--- src/rtl/pwm_sample_decoder.sv ---
// -----------------------------------------------------------------------------
// pwm_sample_decoder
//
// Receive-side PWM decoder. It measures how many ticks an incoming PWM waveform
// is high during one frame of 2^W ticks, and from that count it rebuilds the
// W-bit sample that produced the waveform. Frames are locked to the first
// rising edge that arrives while the decoder is enabled. After that, frames
// follow one another with no gap. A rising edge that arrives away from a frame
// boundary discards the current partial frame and starts a new frame on that
// edge.
//
// Optional build macro:
//   PWM_GLITCH_FILT_EN - adds a 3-tap majority filter, clocked by tick_en,
//                        between the synchroniser and the edge detector /
//                        high counter. It rejects single-tick glitches and
//                        adds one tick of latency.
//
// Ports:
//   clk          in   system clock
//   rst_n        in   asynchronous active-low reset
//   tick_en      in   PWM tick strobe; all frame counting advances only on it
//   pwm_in       in   asynchronous PWM waveform
//   enable       in   decoder enable; 0 forces IDLE
//   sample       out  [W-1:0] last decoded high-tick count
//   sample_valid out  one-clock pulse when sample updates
//   sat          out  frame was high for all 2^W ticks (sample clipped)
//   sync_err     out  one-clock pulse on a misaligned rising edge
//   locked       out  high while measuring
//
// States:
//   ST_IDLE    | waiting for an enabled rising edge; counters held at 0
//   ST_MEASURE | counting ticks of back-to-back frames
// -----------------------------------------------------------------------------
module pwm_sample_decoder #(
  parameter int W           = 7,
  parameter int SYNC_STAGES = 2   // minimum 2
) (
  input  logic         clk,
  input  logic         rst_n,
  input  logic         tick_en,
  input  logic         pwm_in,
  input  logic         enable,
  output logic [W-1:0] sample,
  output logic         sample_valid,
  output logic         sat,
  output logic         sync_err,
  output logic         locked
);

  typedef enum logic {ST_IDLE, ST_MEASURE} state_t;

  localparam logic [W-1:0] LAST_TICK = '1;

  state_t                 state_q, state_d;
  logic [SYNC_STAGES-1:0] sync_q;
  logic                   pwm_s;
  logic                   pwm_f;
  logic                   prev_q;
  logic                   rise;
  logic [W-1:0]           period_q, period_d;
  logic [W:0]             high_q, high_d;
  logic [W:0]             high_inc;
  logic [W-1:0]           sample_q, sample_d;
  logic                   sat_q, sat_d;
  logic                   valid_q, valid_d;
  logic                   err_q, err_d;

  // Input synchroniser. It always clocks, independent of tick_en.
  always_ff @(posedge clk or negedge rst_n) begin
    if (!rst_n) begin
      sync_q <= '0;
    end else begin
      sync_q <= {sync_q[SYNC_STAGES-2:0], pwm_in};
    end
  end

  assign pwm_s = sync_q[SYNC_STAGES-1];

`ifdef PWM_GLITCH_FILT_EN
  // Majority of the current and the two previous tick samples. A single-tick
  // pulse never wins the vote. Clean edges come out delayed by exactly one tick.
  logic [1:0] tap_q;

  always_ff @(posedge clk or negedge rst_n) begin
    if (!rst_n) begin
      tap_q <= '0;
    end else if (tick_en) begin
      tap_q <= {tap_q[0], pwm_s};
    end
  end

  assign pwm_f = (pwm_s & tap_q[0]) | (pwm_s & tap_q[1]) | (tap_q[0] & tap_q[1]);
`else
  assign pwm_f = pwm_s;
`endif

  // The edge-detect history advances on ticks only, so a rising edge is seen
  // on exactly one tick.
  always_ff @(posedge clk or negedge rst_n) begin
    if (!rst_n) begin
      prev_q <= 1'b0;
    end else if (tick_en) begin
      prev_q <= pwm_f;
    end
  end

  assign rise     = pwm_f & ~prev_q;
  assign high_inc = high_q + {{W{1'b0}}, pwm_f};

  always_comb begin
    state_d  = state_q;
    period_d = period_q;
    high_d   = high_q;
    sample_d = sample_q;
    sat_d    = sat_q;
    valid_d  = 1'b0;
    err_d    = 1'b0;

    case (state_q)
      ST_IDLE: begin
        period_d = '0;
        high_d   = '0;
        // The edge tick is tick 0 of the frame, and it counts as high.
        if (enable && tick_en && rise) begin
          state_d  = ST_MEASURE;
          period_d = W'(1);
          high_d   = (W+1)'(1);
        end
      end

      ST_MEASURE: begin
        if (!enable) begin
          state_d  = ST_IDLE;
          period_d = '0;
          high_d   = '0;
        end else if (tick_en) begin
          // An edge on the frame-start tick is expected. An edge on the
          // frame-end tick is accepted as well: that frame finishes normally.
          if (rise && (period_q != '0) && (period_q != LAST_TICK)) begin
            err_d    = 1'b1;
            period_d = W'(1);
            high_d   = (W+1)'(1);
          end else begin
            period_d = period_q + W'(1);
            if (period_q == LAST_TICK) begin
              valid_d  = 1'b1;
              sat_d    = high_inc[W];
              sample_d = high_inc[W] ? '1 : high_inc[W-1:0];
              high_d   = '0;
            end else begin
              high_d   = high_inc;
            end
          end
        end
      end

      default: begin
        state_d  = ST_IDLE;
        period_d = '0;
        high_d   = '0;
      end
    endcase
  end

  always_ff @(posedge clk or negedge rst_n) begin
    if (!rst_n) begin
      state_q  <= ST_IDLE;
      period_q <= '0;
      high_q   <= '0;
      sample_q <= '0;
      sat_q    <= 1'b0;
      valid_q  <= 1'b0;
      err_q    <= 1'b0;
    end else begin
      state_q  <= state_d;
      period_q <= period_d;
      high_q   <= high_d;
      sample_q <= sample_d;
      sat_q    <= sat_d;
      valid_q  <= valid_d;
      err_q    <= err_d;
    end
  end

  assign sample       = sample_q;
  assign sat          = sat_q;
  assign sample_valid = valid_q;
  assign sync_err     = err_q;
  assign locked       = (state_q == ST_MEASURE);

endmodule

--- config.mk ---
export PLATFORM = ihp-sg13g2
export DESIGN_NAME = pwm_sample_decoder
export DESIGN_NICKNAME = d
export VERILOG_FILES = /design/src/rtl/pwm_sample_decoder.sv
export SDC_FILE = /design/constraint.sdc
export NUM_CORES = 1
export LEC_CHECK = 0
export ABC_AREA = 1
export BUFFER_PORTS_ARGS = -buffer_cell sg13g2_buf_4
export CAP_MARGIN = 0
export CORE_ASPECT_RATIO = 1.25
export CORE_UTILIZATION = 45
export DETAILED_ROUTE_END_ITERATION = 8
export GPL_TIMING_DRIVEN = 0
export PLACE_DENSITY = 0.65
export SYNTH_ARGS = -nofsm -noshare
export SYNTH_HDL_FRONTEND = slang
export SYNTH_SLANG_ARGS = --single-unit
--- constraint.sdc ---
create_clock -name clk -period 2 [get_ports clk]
set_clock_uncertainty 0.2 [all_clocks]
set_input_delay 0 -clock clk [delete_from_list [all_inputs] [get_ports clk]]
set_output_delay 0 -clock clk [all_outputs]
set_load 0.005 [all_outputs]
==> results of run 1 <==
-- layer usage --
metal | track usage [%] | vias up | routed length (um)
Metal2 | 14.0 | 520 | 2130
Metal4 | 0 | 0 | 39
Metal5 | 0 | - | 0
Metal1 | - | 607 | -
Metal3 | 7.43 | 6 | 1660
-- cells in the final DEF, fill, tap and decap left out --
cell type      instances
inv_1                 21
nor2_1                29
nand4_1                2
a21oi_2                1
nand2b_2               1
nand2_1               18
nand3b_1               1
a21oi_1               12
buf_2                  1
buf_1                  9
xor2_1                 2
buf_4                 23
nor2_2                 1
nor3_1                 5
dfrbpq_1              29
nand2_2                1
or2_1                  1
nand2b_1               3
nand3_1               12
xnor2_1                5
dlygate4sd3_1          4
nor2b_1                4
nor3_2                 1
o21ai_1               10
-- cells by family (layout without fill, tap and decap cells) --
family,count (synthesis),after routing,synth area share (%)
flops,29,29,56.7
simple gates,79,79,26.1
compound gates,23,23,8.54
xor+xnor,7,7,4.06
buf+inv,20,58,4.56
-- power breakdown --
group	switching (mW)	total [mW]	internal [mW]
Clock	0.134	0.302	0.168
Sequential	0.00386	0.795	0.791
Combinational	0.0230	0.0405	0.0174
-- worst paths after layout --
check / from / to / slack [ns] / depth (start not counted)
setup reg to reg: sync_q[1]$_DFF_PN0_ / sat$_DFFE_PN0P_ / 0.51 / 6
hold reg to reg: period_q[6]$_DFFE_PN0P_ / period_q[6]$_DFFE_PN0P_ / 0.10 / 2
min in group asynchronous: rst_n / sample[2]$_DFFE_PN0P_ / 0.10 / 3
hold / removal: pwm_in / sync_q[0]$_DFF_PN0_ / 0.05 / 2
setup / recovery: sync_q[1]$_DFF_PN0_ / sat$_DFFE_PN0P_ / 0.51 / 6
max in group asynchronous: rst_n / period_q[6]$_DFFE_PN0P_ / 1.42 / 3
-- critical path, cell delays in order (launching register included) --
cell	delay, ns
dfrbpq_1	0.25
nand3_1	0.17
nor3_2	0.17
nand4_1	0.28
nand2b_2	0.07
nand2_2	0.13
a21oi_1	0.10
-- synthesized netlist by cell type (all sizes together) --
cell type   n
nor2       30
dfrbpq     29
nand2      19
inv        18
a21oi      13
nand3      12
o21ai      10
nor3        6
xnor2       5
nand2b      4
nor2b       4
buf         2
nand4       2
xor2        2
nand3b      1
or2         1
-- area by class of cell --
class | count | area, um2
repair buffers | 26 | 327
fillers | 300 | 2280
flip-flops and latches | 29 | 1420
clock inverters | 3 | 16.3
multi-input cells | 109 | 971
clock buffers | 9 | 131
inverters | 18 | 98.0
plain buffers | 2 | 16.3
-- through the flow --
step | cells | cell area (um2) | total power, mW | hold slack, ns
after floorplan | 158 | 2510 | 0.819 | -0.168
after global placement | 172 | 2710 | 0.835 | -0.108
after detailed placement | 180 | 2770 | 0.839 | -0.107
after CTS | 196 | 2980 | 1.15 | 0.0468
after global routing | 196 | 2980 | 1.18 | 0.0428
final | 196 | 2980 | 1.14 | 0.0530
-- state kept, by name (all words and copies together), names as in the netlist --
| register | flops |
|---|---|
| prev_q | 1 |
| sync_err | 1 |
| sync_q | 2 |
| high_q | 8 |
| sample_valid | 1 |
| period_q | 7 |
| locked | 1 |
| sample | 7 |
| sat | 1 |
==> summary.txt, run 1 <==
Power and ir drop
  – Peak VDD IR: 2.38 mV
  – PwrDens: 382 nW/um2
  – Leakage power: 156 nW

Cells and area
  – Ant. Diodes: 0
  – Final core occ: 56.7%
  – Ratio of cells with drive above 1 in the final layout: 14.8%
  – Net count, final: 200
  – Area growth from synthesis to layout: 18.9%

Global route
  – Number of global-route vias before repair: about 1200
  – Global-route wire length before repair: 6740 um
  – Grt ovf: 0
  – Number of antenna violations at the first check in global routing: 0
  – Largest net degree at the start of global routing: 9
  – Total GRT Usage: under 10%

STA
  – Period utilisation layout: 74.6%
  – TNS Setup: 0 ns
  – Peak Freq: roughly 670 MHz
  – Setup violators final: 0
  – RSZ-0062 raised after global routing: no
  – Max-Slew Margin vs Limit: 84.6%
  – Tmin final: 1.49 ns
  – Max-fanout violation count: 0
  – Final Hold Fails: 0
  – Slew Limit Fails: 0
  – Worst-Margin Slew: between 0.3 and 0.4 ns
  – Worst setup margin: around 0.51 ns

Clock network
  – Clk Latency, worst-skew pair: 0.21 ns
  – Clock buffer count from CTS: 9
  – H-tree levels: 3
  – # hold bufs at CTS: 4
  – Post-CTS setup buffers: 0
  – Clock Sinks: 29
  – Clock root buffer: buf_4
  – TritonCTS clock tree: done
  – CTS resizes: 0
  – CTS clock-pin slew for the worst setup and hold paths: 0.04 ns
  – Max clock buf depth: 2

Synth
  – Post-synthesis sequential area ratio: 56.7%
  – Syn_nets: between 150 and 200
  – Mapped Area: 2510 um2
  – Dominant cells by area after synthesis: dfrbpq_1 57%, nor2_1 8.4%, nand2_1 5.2%
  – Yosys top cell area share: 56.7%
  – Number of synthesized register bits: 29
  – Synth area leader: dfrbpq_1
  – Yosys cell types: 22
  – Syn avg cell area: between 15 and 20 um2
  – Post-synthesis cell count: 158
  – Synth warn: 1

Route
  – DRC: 0
  – Drt pass-1 iters: 3
  – Initial DRC Count: 51
  – DR vias: between 1000 and 1500
  – Final ANT Viol Nets: 0
  – Vias/cell: slightly below 6
  – WL final: 3830 um
  – Routed wire length per instance: a little under 20 um

Floorplanning
  – I/O pin cnt: 16
  – Die Ht: 118 um
  – Tap cells: 0
  – DIE AREA: roughly 12000 um2
  – Initial Util: 47.7%
  – Die W: around 100 um
  – Core Box Area: 5260 um2
  – Site Rows: 21

Run
  – Max-cap violations: 0

Place
  – Pre-CTS WS: ~0.52 ns
  – Port buffer count: 14
  – Final HPWL DP: 2980 um
  – RD Place Congestion: around 0.46

Hold path
  – Min-delay worst type: in2reg

Setup path
  – WP data arrival: 1.37 ns
  – CP Launch Type: flop
  – Required time worst endpoint: 1.88 ns
  – WS Path Type: reg2reg
  – Critical path capture point type: flop
  – CP max FO: 8

Run status
  – Outcome: finished, final reports clean
Note: power is estimated with default switching activity, not from simulation.
==> run 2, diff against run 1 <==
Clock period 2 ns to 1.5 ns, I/O delays scaled along.
==> summary.txt, run 2 (same netlist as run 1, synthesis figures left out) <==
Clock network
  – H-tree levels: 3 (unchanged)
  – Clk Latency, worst-skew pair: 0.21 ns (about the same)
  – CTS clock-pin slew for the worst setup and hold paths: 0.04 ns (about the same)
  – Clock Sinks: 29 (unchanged)
  – TritonCTS clock tree: done
  – Clock buffer count from CTS: 9 (unchanged)
  – Clock root buffer: buf_4
  – Max clock buf depth: 2 (unchanged)

Power and ir drop
  – PwrDens: 499 nW/um2 (+31%)
  – Leakage power: 154 nW (-1.4%)
  – Peak VDD IR: 2.97 mV (+25%)
  – PnR Total Power: 1.52 mW (+34%)

Route
  – Metal3 WL post-DR: 1680 um (+0.96%)
  – DRC: 0 (unchanged)
  – Metal4 routed WL: 48 um (+23%)
  – Metal2 wire length: 2170 um (+2.1%)
  – Initial DRC Count: 46 (-9.8%)
  – Vias/cell: 5.78 (about the same)
  – WL final: 3900 um (+1.8%)
  – Final ANT Viol Nets: 0 (unchanged)
  – Drt pass-1 iters: 4 (+1)
  – Routed wire length per instance: 19.2 um (-1.7%)
  – DR vias: 1173 (+3.5%)

Cells and area
  – Most frequent cells in the layout: 29 x nor2_1, 27 x dfrbpq_1, 24 x buf_4
  – Post-Layout Cell Count: 203 (+3.6%)
  – Final core occ: 58.0% (+1.3 points)
  – Ant. Diodes: 0 (unchanged)
  – Max reg flops: 8 (unchanged)
  – Most flop-heavy register: high_q
  – Layout fillers: 292 (-2.7%)
  – Ratio of cells with drive above 1 in the final layout: 16.7% (+2.0 points)
  – Area growth from synthesis to layout: 21.7%
  – Final Instance Area: 3050 um2 (+2.4%)
  – Net count, final: 207 (+3.5%)
  – Commonest non-fill, non-tap cell in the layout: nor2_1
  – Multi-input logic area: 978 um2 (+0.75%)
  – FF+latch area: 1420 um2 (+0.25%)

STA
  – Worst setup margin: 0.118 ns (-0.389 ns)
  – TNS Setup: 0 ns (unchanged)
  – Final Hold Fails: 0 (unchanged)
  – Max-Slew Margin vs Limit: 90.9% (+6.3 points)
  – Max-fanout violation count: 0 (unchanged)
  – Hold Slack: 0.0522 ns (-0.000751 ns)
  – Setup violators final: 0 (unchanged)
  – Worst-Margin Slew: 0.228 ns (-0.158 ns)
  – Peak Freq: 724 MHz (+8.0%)
  – Slew Limit Fails: 0 (unchanged)
  – Tmin final: 1.38 ns (-0.111 ns)
  – Period utilisation layout: 92.1% (+17 points)

Hold path
  – Min-delay worst type: in2reg
  – Min-delay src: pwm_in
  – Worst Hold End: sync_q[0]$_DFF_PN0_
  – Hold depth: 2 (unchanged)

Setup path
  – R2R Setup Slk: 0.12 ns (-0.39 ns)
  – WP data arrival: 1.28 ns (-0.09 ns)
  – Required time worst endpoint: 1.40 ns (-0.48 ns)
  – Critical path capture point type: flop
  – R2R Path End: high_q[7]$_DFFE_PN0P_
  – WS Path Type: reg2reg
  – CP Launch Type: flop
  – FF-to-FF path depth: 7 (+1)
  – Reg2reg start: high_q[0]$_DFFE_PN0P_
  – CP max FO: 4 (-4)

Place
  – Pre-CTS WS: 0.0195 ns (-0.500 ns)
  – RD Place Congestion: 0.464 (unchanged)
  – Post-DP Area: 2770 um2 (unchanged)
  – Port buffer count: 14 (unchanged)
  – Placed insts: 180 (unchanged)
  – Final HPWL DP: 2980 um (unchanged)

Floorplanning
  – DIE AREA: 12000 um2 (unchanged)
  – Die Ht: 118 um (unchanged)
  – Site Rows: 21 (unchanged)
  – Die W: 102 um (unchanged)
  – Initial Util: 47.7% (unchanged)
  – I/O pin cnt: 16 (unchanged)
  – Tap cells: 0 (unchanged)
  – Core Box Area: 5260 um2 (unchanged)

Global route
  – Number of antenna violations at the first check in global routing: 0 (unchanged)
  – Total GRT Usage: 5.12% (unchanged)
  – Grt ovf: 0 (unchanged)
  – Largest net degree at the start of global routing: 9 (unchanged)
  – Global-route wire length before repair: 6740 um (unchanged)
  – Number of global-route vias before repair: 1221 (unchanged)

Run status
  – Outcome: finished, final reports clean

Run
  – Max-cap violations: 0 (unchanged)
run 2: cell types whose count changed in the layout (fill, tap and decap cells not counted):
cell	delta
buf_2	+1
dfrbpq_1	-2
dfrbpq_2	+2
buf_1	+5
nor3_1	-1
buf_4	+1
nor3_2	+1
run 2: area by class of cell:
type	instances	share of cell area, %
buffer	2	0.535
clock buffer	9	4.28
clock inverter	3	0.535
inverter	18	3.21
multi-input combinational	109	32.1
sequential	29	46.7
timing repair buffer	33	12.7
run 2: worst max-delay path by stage:
stage	startpoint	endpoint	slack, ns
4_1_cts	sync_q[1]$_DFF_PN0_	sat$_DFFE_PN0P_	0.006
6_report	high_q[0]$_DFFE_PN0P_	high_q[7]$_DFFE_PN0P_	0.12
3_3_place_gp	sync_q[1]$_DFF_PN0_	sample[6]$_DFFE_PN0P_	0.08
5_1_grt	period_q[5]$_DFFE_PN0P_	sat$_DFFE_PN0P_	-0.003
3_5_place_dp	sync_q[1]$_DFF_PN0_	sat$_DFFE_PN0P_	0.02
2_1_floorplan	sync_q[1]$_DFF_PN0_	sample[6]$_DFFE_PN0P_	0.23
run 2: repair_timing:
action / 4_1_cts / 5_1_grt
hold buffers: 4 / 0
hold endpoints to repair: 15 / 0
gates resized for setup: 0 / 6
setup buffers: 0 / 7
setup endpoints to repair: 0 / 15
run 2: critical path: stages (launching register included):
cell	delay (ns)
dfrbpq_1	0.22
nand3_1	0.14
nor3_2	0.17
nand4_1	0.22
buf_1	0.13
xnor2_1	0.10
nand2b_1	0.05
nand2_1	0.05
run 2: where the power goes:
part	internal, mW	switching [mW]
combinational	0.0242	0.0313
clock	0.225	0.180
sequential	1.06	0.00512
run 2: metal layers:
layer / GRT usage [%] / vias up / share of wire [%]
Metal1: - / 625 / -
Metal2: 14.0 / 535 / 56
Metal3: 7.43 / 13 / 43
Metal4: 0 / 0 / 1.2
Metal5: 0 / - / 0
==> run 3, diff against run 2 <==
Settings changed: HOLD_SLACK_MARGIN from default to 0.06.
==> summary.txt, run 3 (same netlist as run 1, synthesis figures left out) <==
Run status
  – Outcome: finished, final reports clean

Cells and area
  – Ratio of cells with drive above 1 in the final layout: 16.7% (-0.082 points)
  – Multi-input logic area: 978 um2 (unchanged)
  – Final core occ: 58.3% (+0.31 points)
  – Max reg flops: 8 (unchanged)
  – FF+latch area: 1420 um2 (unchanged)
  – Commonest non-fill, non-tap cell in the layout: nor2_1
  – Layout fillers: 291 (-0.34%)
  – Ant. Diodes: 0 (unchanged)
  – Most frequent cells in the layout: 29 x nor2_1, 27 x dfrbpq_1, 24 x buf_4
  – Net count, final: 208 (+0.48%)
  – Area growth from synthesis to layout: 22.4%
  – Most flop-heavy register: high_q

Global route
  – Metal4 Use GR: 0% (unchanged)
  – Number of antenna violations at the first check in global routing: 0 (unchanged)
  – Number of global-route vias before repair: 1221 (unchanged)
  – Grt ovf: 0 (unchanged)
  – Total GRT Usage: 5.13% (+0.0087 points)
  – GR Util Metal3: 7.43% (unchanged)
  – Largest net degree at the start of global routing: 9 (unchanged)
  – Metal2 Resource Use GR: 14.1% (+0.041 points)
  – Global-route wire length before repair: 6750 um (+0.21%)
  – Most used routing layer: Metal2

Route
  – DRC: 0 (unchanged)
  – Vias/cell: 5.70 (-1.4%)
  – Initial DRC Count: 51 (+11%)
  – DR vias: 1162 (-0.94%)
  – Final ANT Viol Nets: 0 (unchanged)
  – WL final: 3910 um (+0.31%)
  – Routed wire length per instance: 19.2 um (-0.18%)
  – Drt pass-1 iters: 4 (unchanged)

Clock network
  – Max clock buf depth: 2 (unchanged)
  – TritonCTS clock tree: done
  – Clk Latency, worst-skew pair: 0.21 ns (about the same)
  – Clock buffer count from CTS: 9 (unchanged)
  – H-tree levels: 3 (unchanged)
  – Clock root buffer: buf_4
  – Clock Sinks: 29 (unchanged)
  – CTS clock-pin slew for the worst setup and hold paths: 0.04 ns (about the same)

Setup path
  – WS Path Type: reg2reg
  – Worst path slowest cell: dfrbpq_1
  – Critical path capture point type: flop
  – CP max FO: 4 (unchanged)
  – Crit path depth: 7 (unchanged)
  – Crit path capture: high_q[7]$_DFFE_PN0P_
  – R2R Setup Slk: 0.12 ns (about the same)
  – FF-to-FF path depth: 7 (unchanged)
  – CP Launch Type: flop
  – CP Cell Sequence: nand3_1 > nor3_2 > nand4_1 > buf_1 > xnor2_1 > nand2b_1 > nand2_1
  – Delay-heaviest family, CP: simple AND/OR/NAND/NOR gates
  – Reg2reg start: high_q[0]$_DFFE_PN0P_
  – Required time worst endpoint: 1.40 ns (about the same)
  – WP data arrival: 1.28 ns (about the same)
  – Bufs and invs on worst path: 1 (unchanged)
  – Largest stage delay on the critical path: 0.22 ns (about the same)
  – R2R Path End: high_q[7]$_DFFE_PN0P_
  – Critical Path Start: high_q[0]$_DFFE_PN0P_

STA
  – Period utilisation layout: 92.3% (+0.17 points)
  – Slew Limit Fails: 0 (unchanged)
  – Tmin final: 1.38 ns (+0.00257 ns)
  – Setup violators final: 0 (unchanged)
  – Max-fanout violation count: 0 (unchanged)
  – Peak Freq: 722 MHz (-0.19%)
  – Max-Slew Margin vs Limit: 90.9% (about the same)
  – Worst-Margin Slew: 0.228 ns (+0.000311 ns)
  – Final Hold Fails: 0 (unchanged)

Place
  – Port buffer count: 14 (unchanged)
  – RD Place Congestion: 0.464 (unchanged)
  – Final HPWL DP: 2980 um (unchanged)

Run
  – Max-cap violations: 0 (unchanged)

Power and ir drop
  – Switching part of the total: 14.2% (-0.065 points)
  – Clock power frac: 26.6% (about the same)
  – Sequential share of power: 69.7% (about the same)
  – PnR Total Power: 1.52 mW (about the same)
  – Leakage power: 153 nW (-0.51%)
  – PwrDens: 496 nW/um2 (-0.50%)
  – Combinational share of power: 3.8% (about the same)
  – Pint: 1.31 mW (+0.11%)
  – Peak VDD IR: 2.97 mV (about the same)
  – P_sw: 0.216 mW (-0.43%)

Floorplanning
  – Die Ht: 118 um (unchanged)
  – I/O pin cnt: 16 (unchanged)
  – Initial Util: 47.7% (unchanged)
  – Die W: 102 um (unchanged)
  – DIE AREA: 12000 um2 (unchanged)
  – Site Rows: 21 (unchanged)
  – Tap cells: 0 (unchanged)
  – Core Box Area: 5260 um2 (unchanged)

Hold path
  – Min-delay worst type: in2async
run 3: worst min-delay path by stage:
| stage | from | slack [ns] | end |
|---|---|---|---|
| floorplan | pwm_in | -0.17 | sync_q[0]$_DFF_PN0_ |
| global placement | pwm_in | -0.11 | sync_q[0]$_DFF_PN0_ |
| detailed placement | pwm_in | -0.11 | sync_q[0]$_DFF_PN0_ |
| CTS | period_q[6]$_DFFE_PN0P_ | 0.1 | period_q[6]$_DFFE_PN0P_ |
| global route | rst_n | 0.12 | sample[4]$_DFFE_PN0P_ |
| finish | rst_n | 0.1 | sample[2]$_DFFE_PN0P_ |
run 3: area by class of cell:
cell class                 instances  share of cell area (%)
sequential                        29                    46.4
multi-input combinational        109                    31.9
timing repair buffer              34                    13.1
clock buffer                       9                    4.26
inverter                          18                    3.20
clock inverter                     3                   0.533
buffer                             2                   0.533
run 3: worst min-delay path, stage by stage:
cell,delay (ns)
buf_4,0.06
buf_1,0.11
buf_1,0.19
run 3: power by group through the flow:
stage / registers, mW / logic, mW / clock network [mW]
CTS: 1.06 / 0.0561 / 0.417
finish: 1.06 / 0.0571 / 0.404
global route: 1.06 / 0.0639 / 0.450
detailed placement: 1.07 / 0.0481 / 0
floorplan: 1.07 / 0.0221 / 0
global placement: 1.07 / 0.0432 / 0
run 3: per-layer routing:
metal / wire (um) / vias up
Metal2: 2200 / 525
Metal5: 0 / -
Metal3: 1670 / 11
Metal4: 46 / 0
Metal1: - / 626
run 3: through the flow:
step / hold WS (ns) / instance area (um2) / TNS, ns / cells / setup slack (ns)
after floorplan: -0.168 / 2510 / 0 / 158 / 0.229
after global placement: -0.108 / 2710 / 0 / 172 / 0.0754
after detailed placement: -0.107 / 2770 / 0 / 180 / 0.0195
after CTS: 0.0998 / 3000 / 0 / 197 / 0.00561
after global routing: 0.120 / 3070 / -0.00324 / 204 / -0.00324
final: 0.0992 / 3070 / 0 / 204 / 0.116
run 3: repair_timing:
action	4_1_cts	5_1_grt
hold endpoints to repair	18	0
hold buffers	5	0
setup buffers	0	7
gates resized for setup	0	6
setup endpoints to repair	0	15
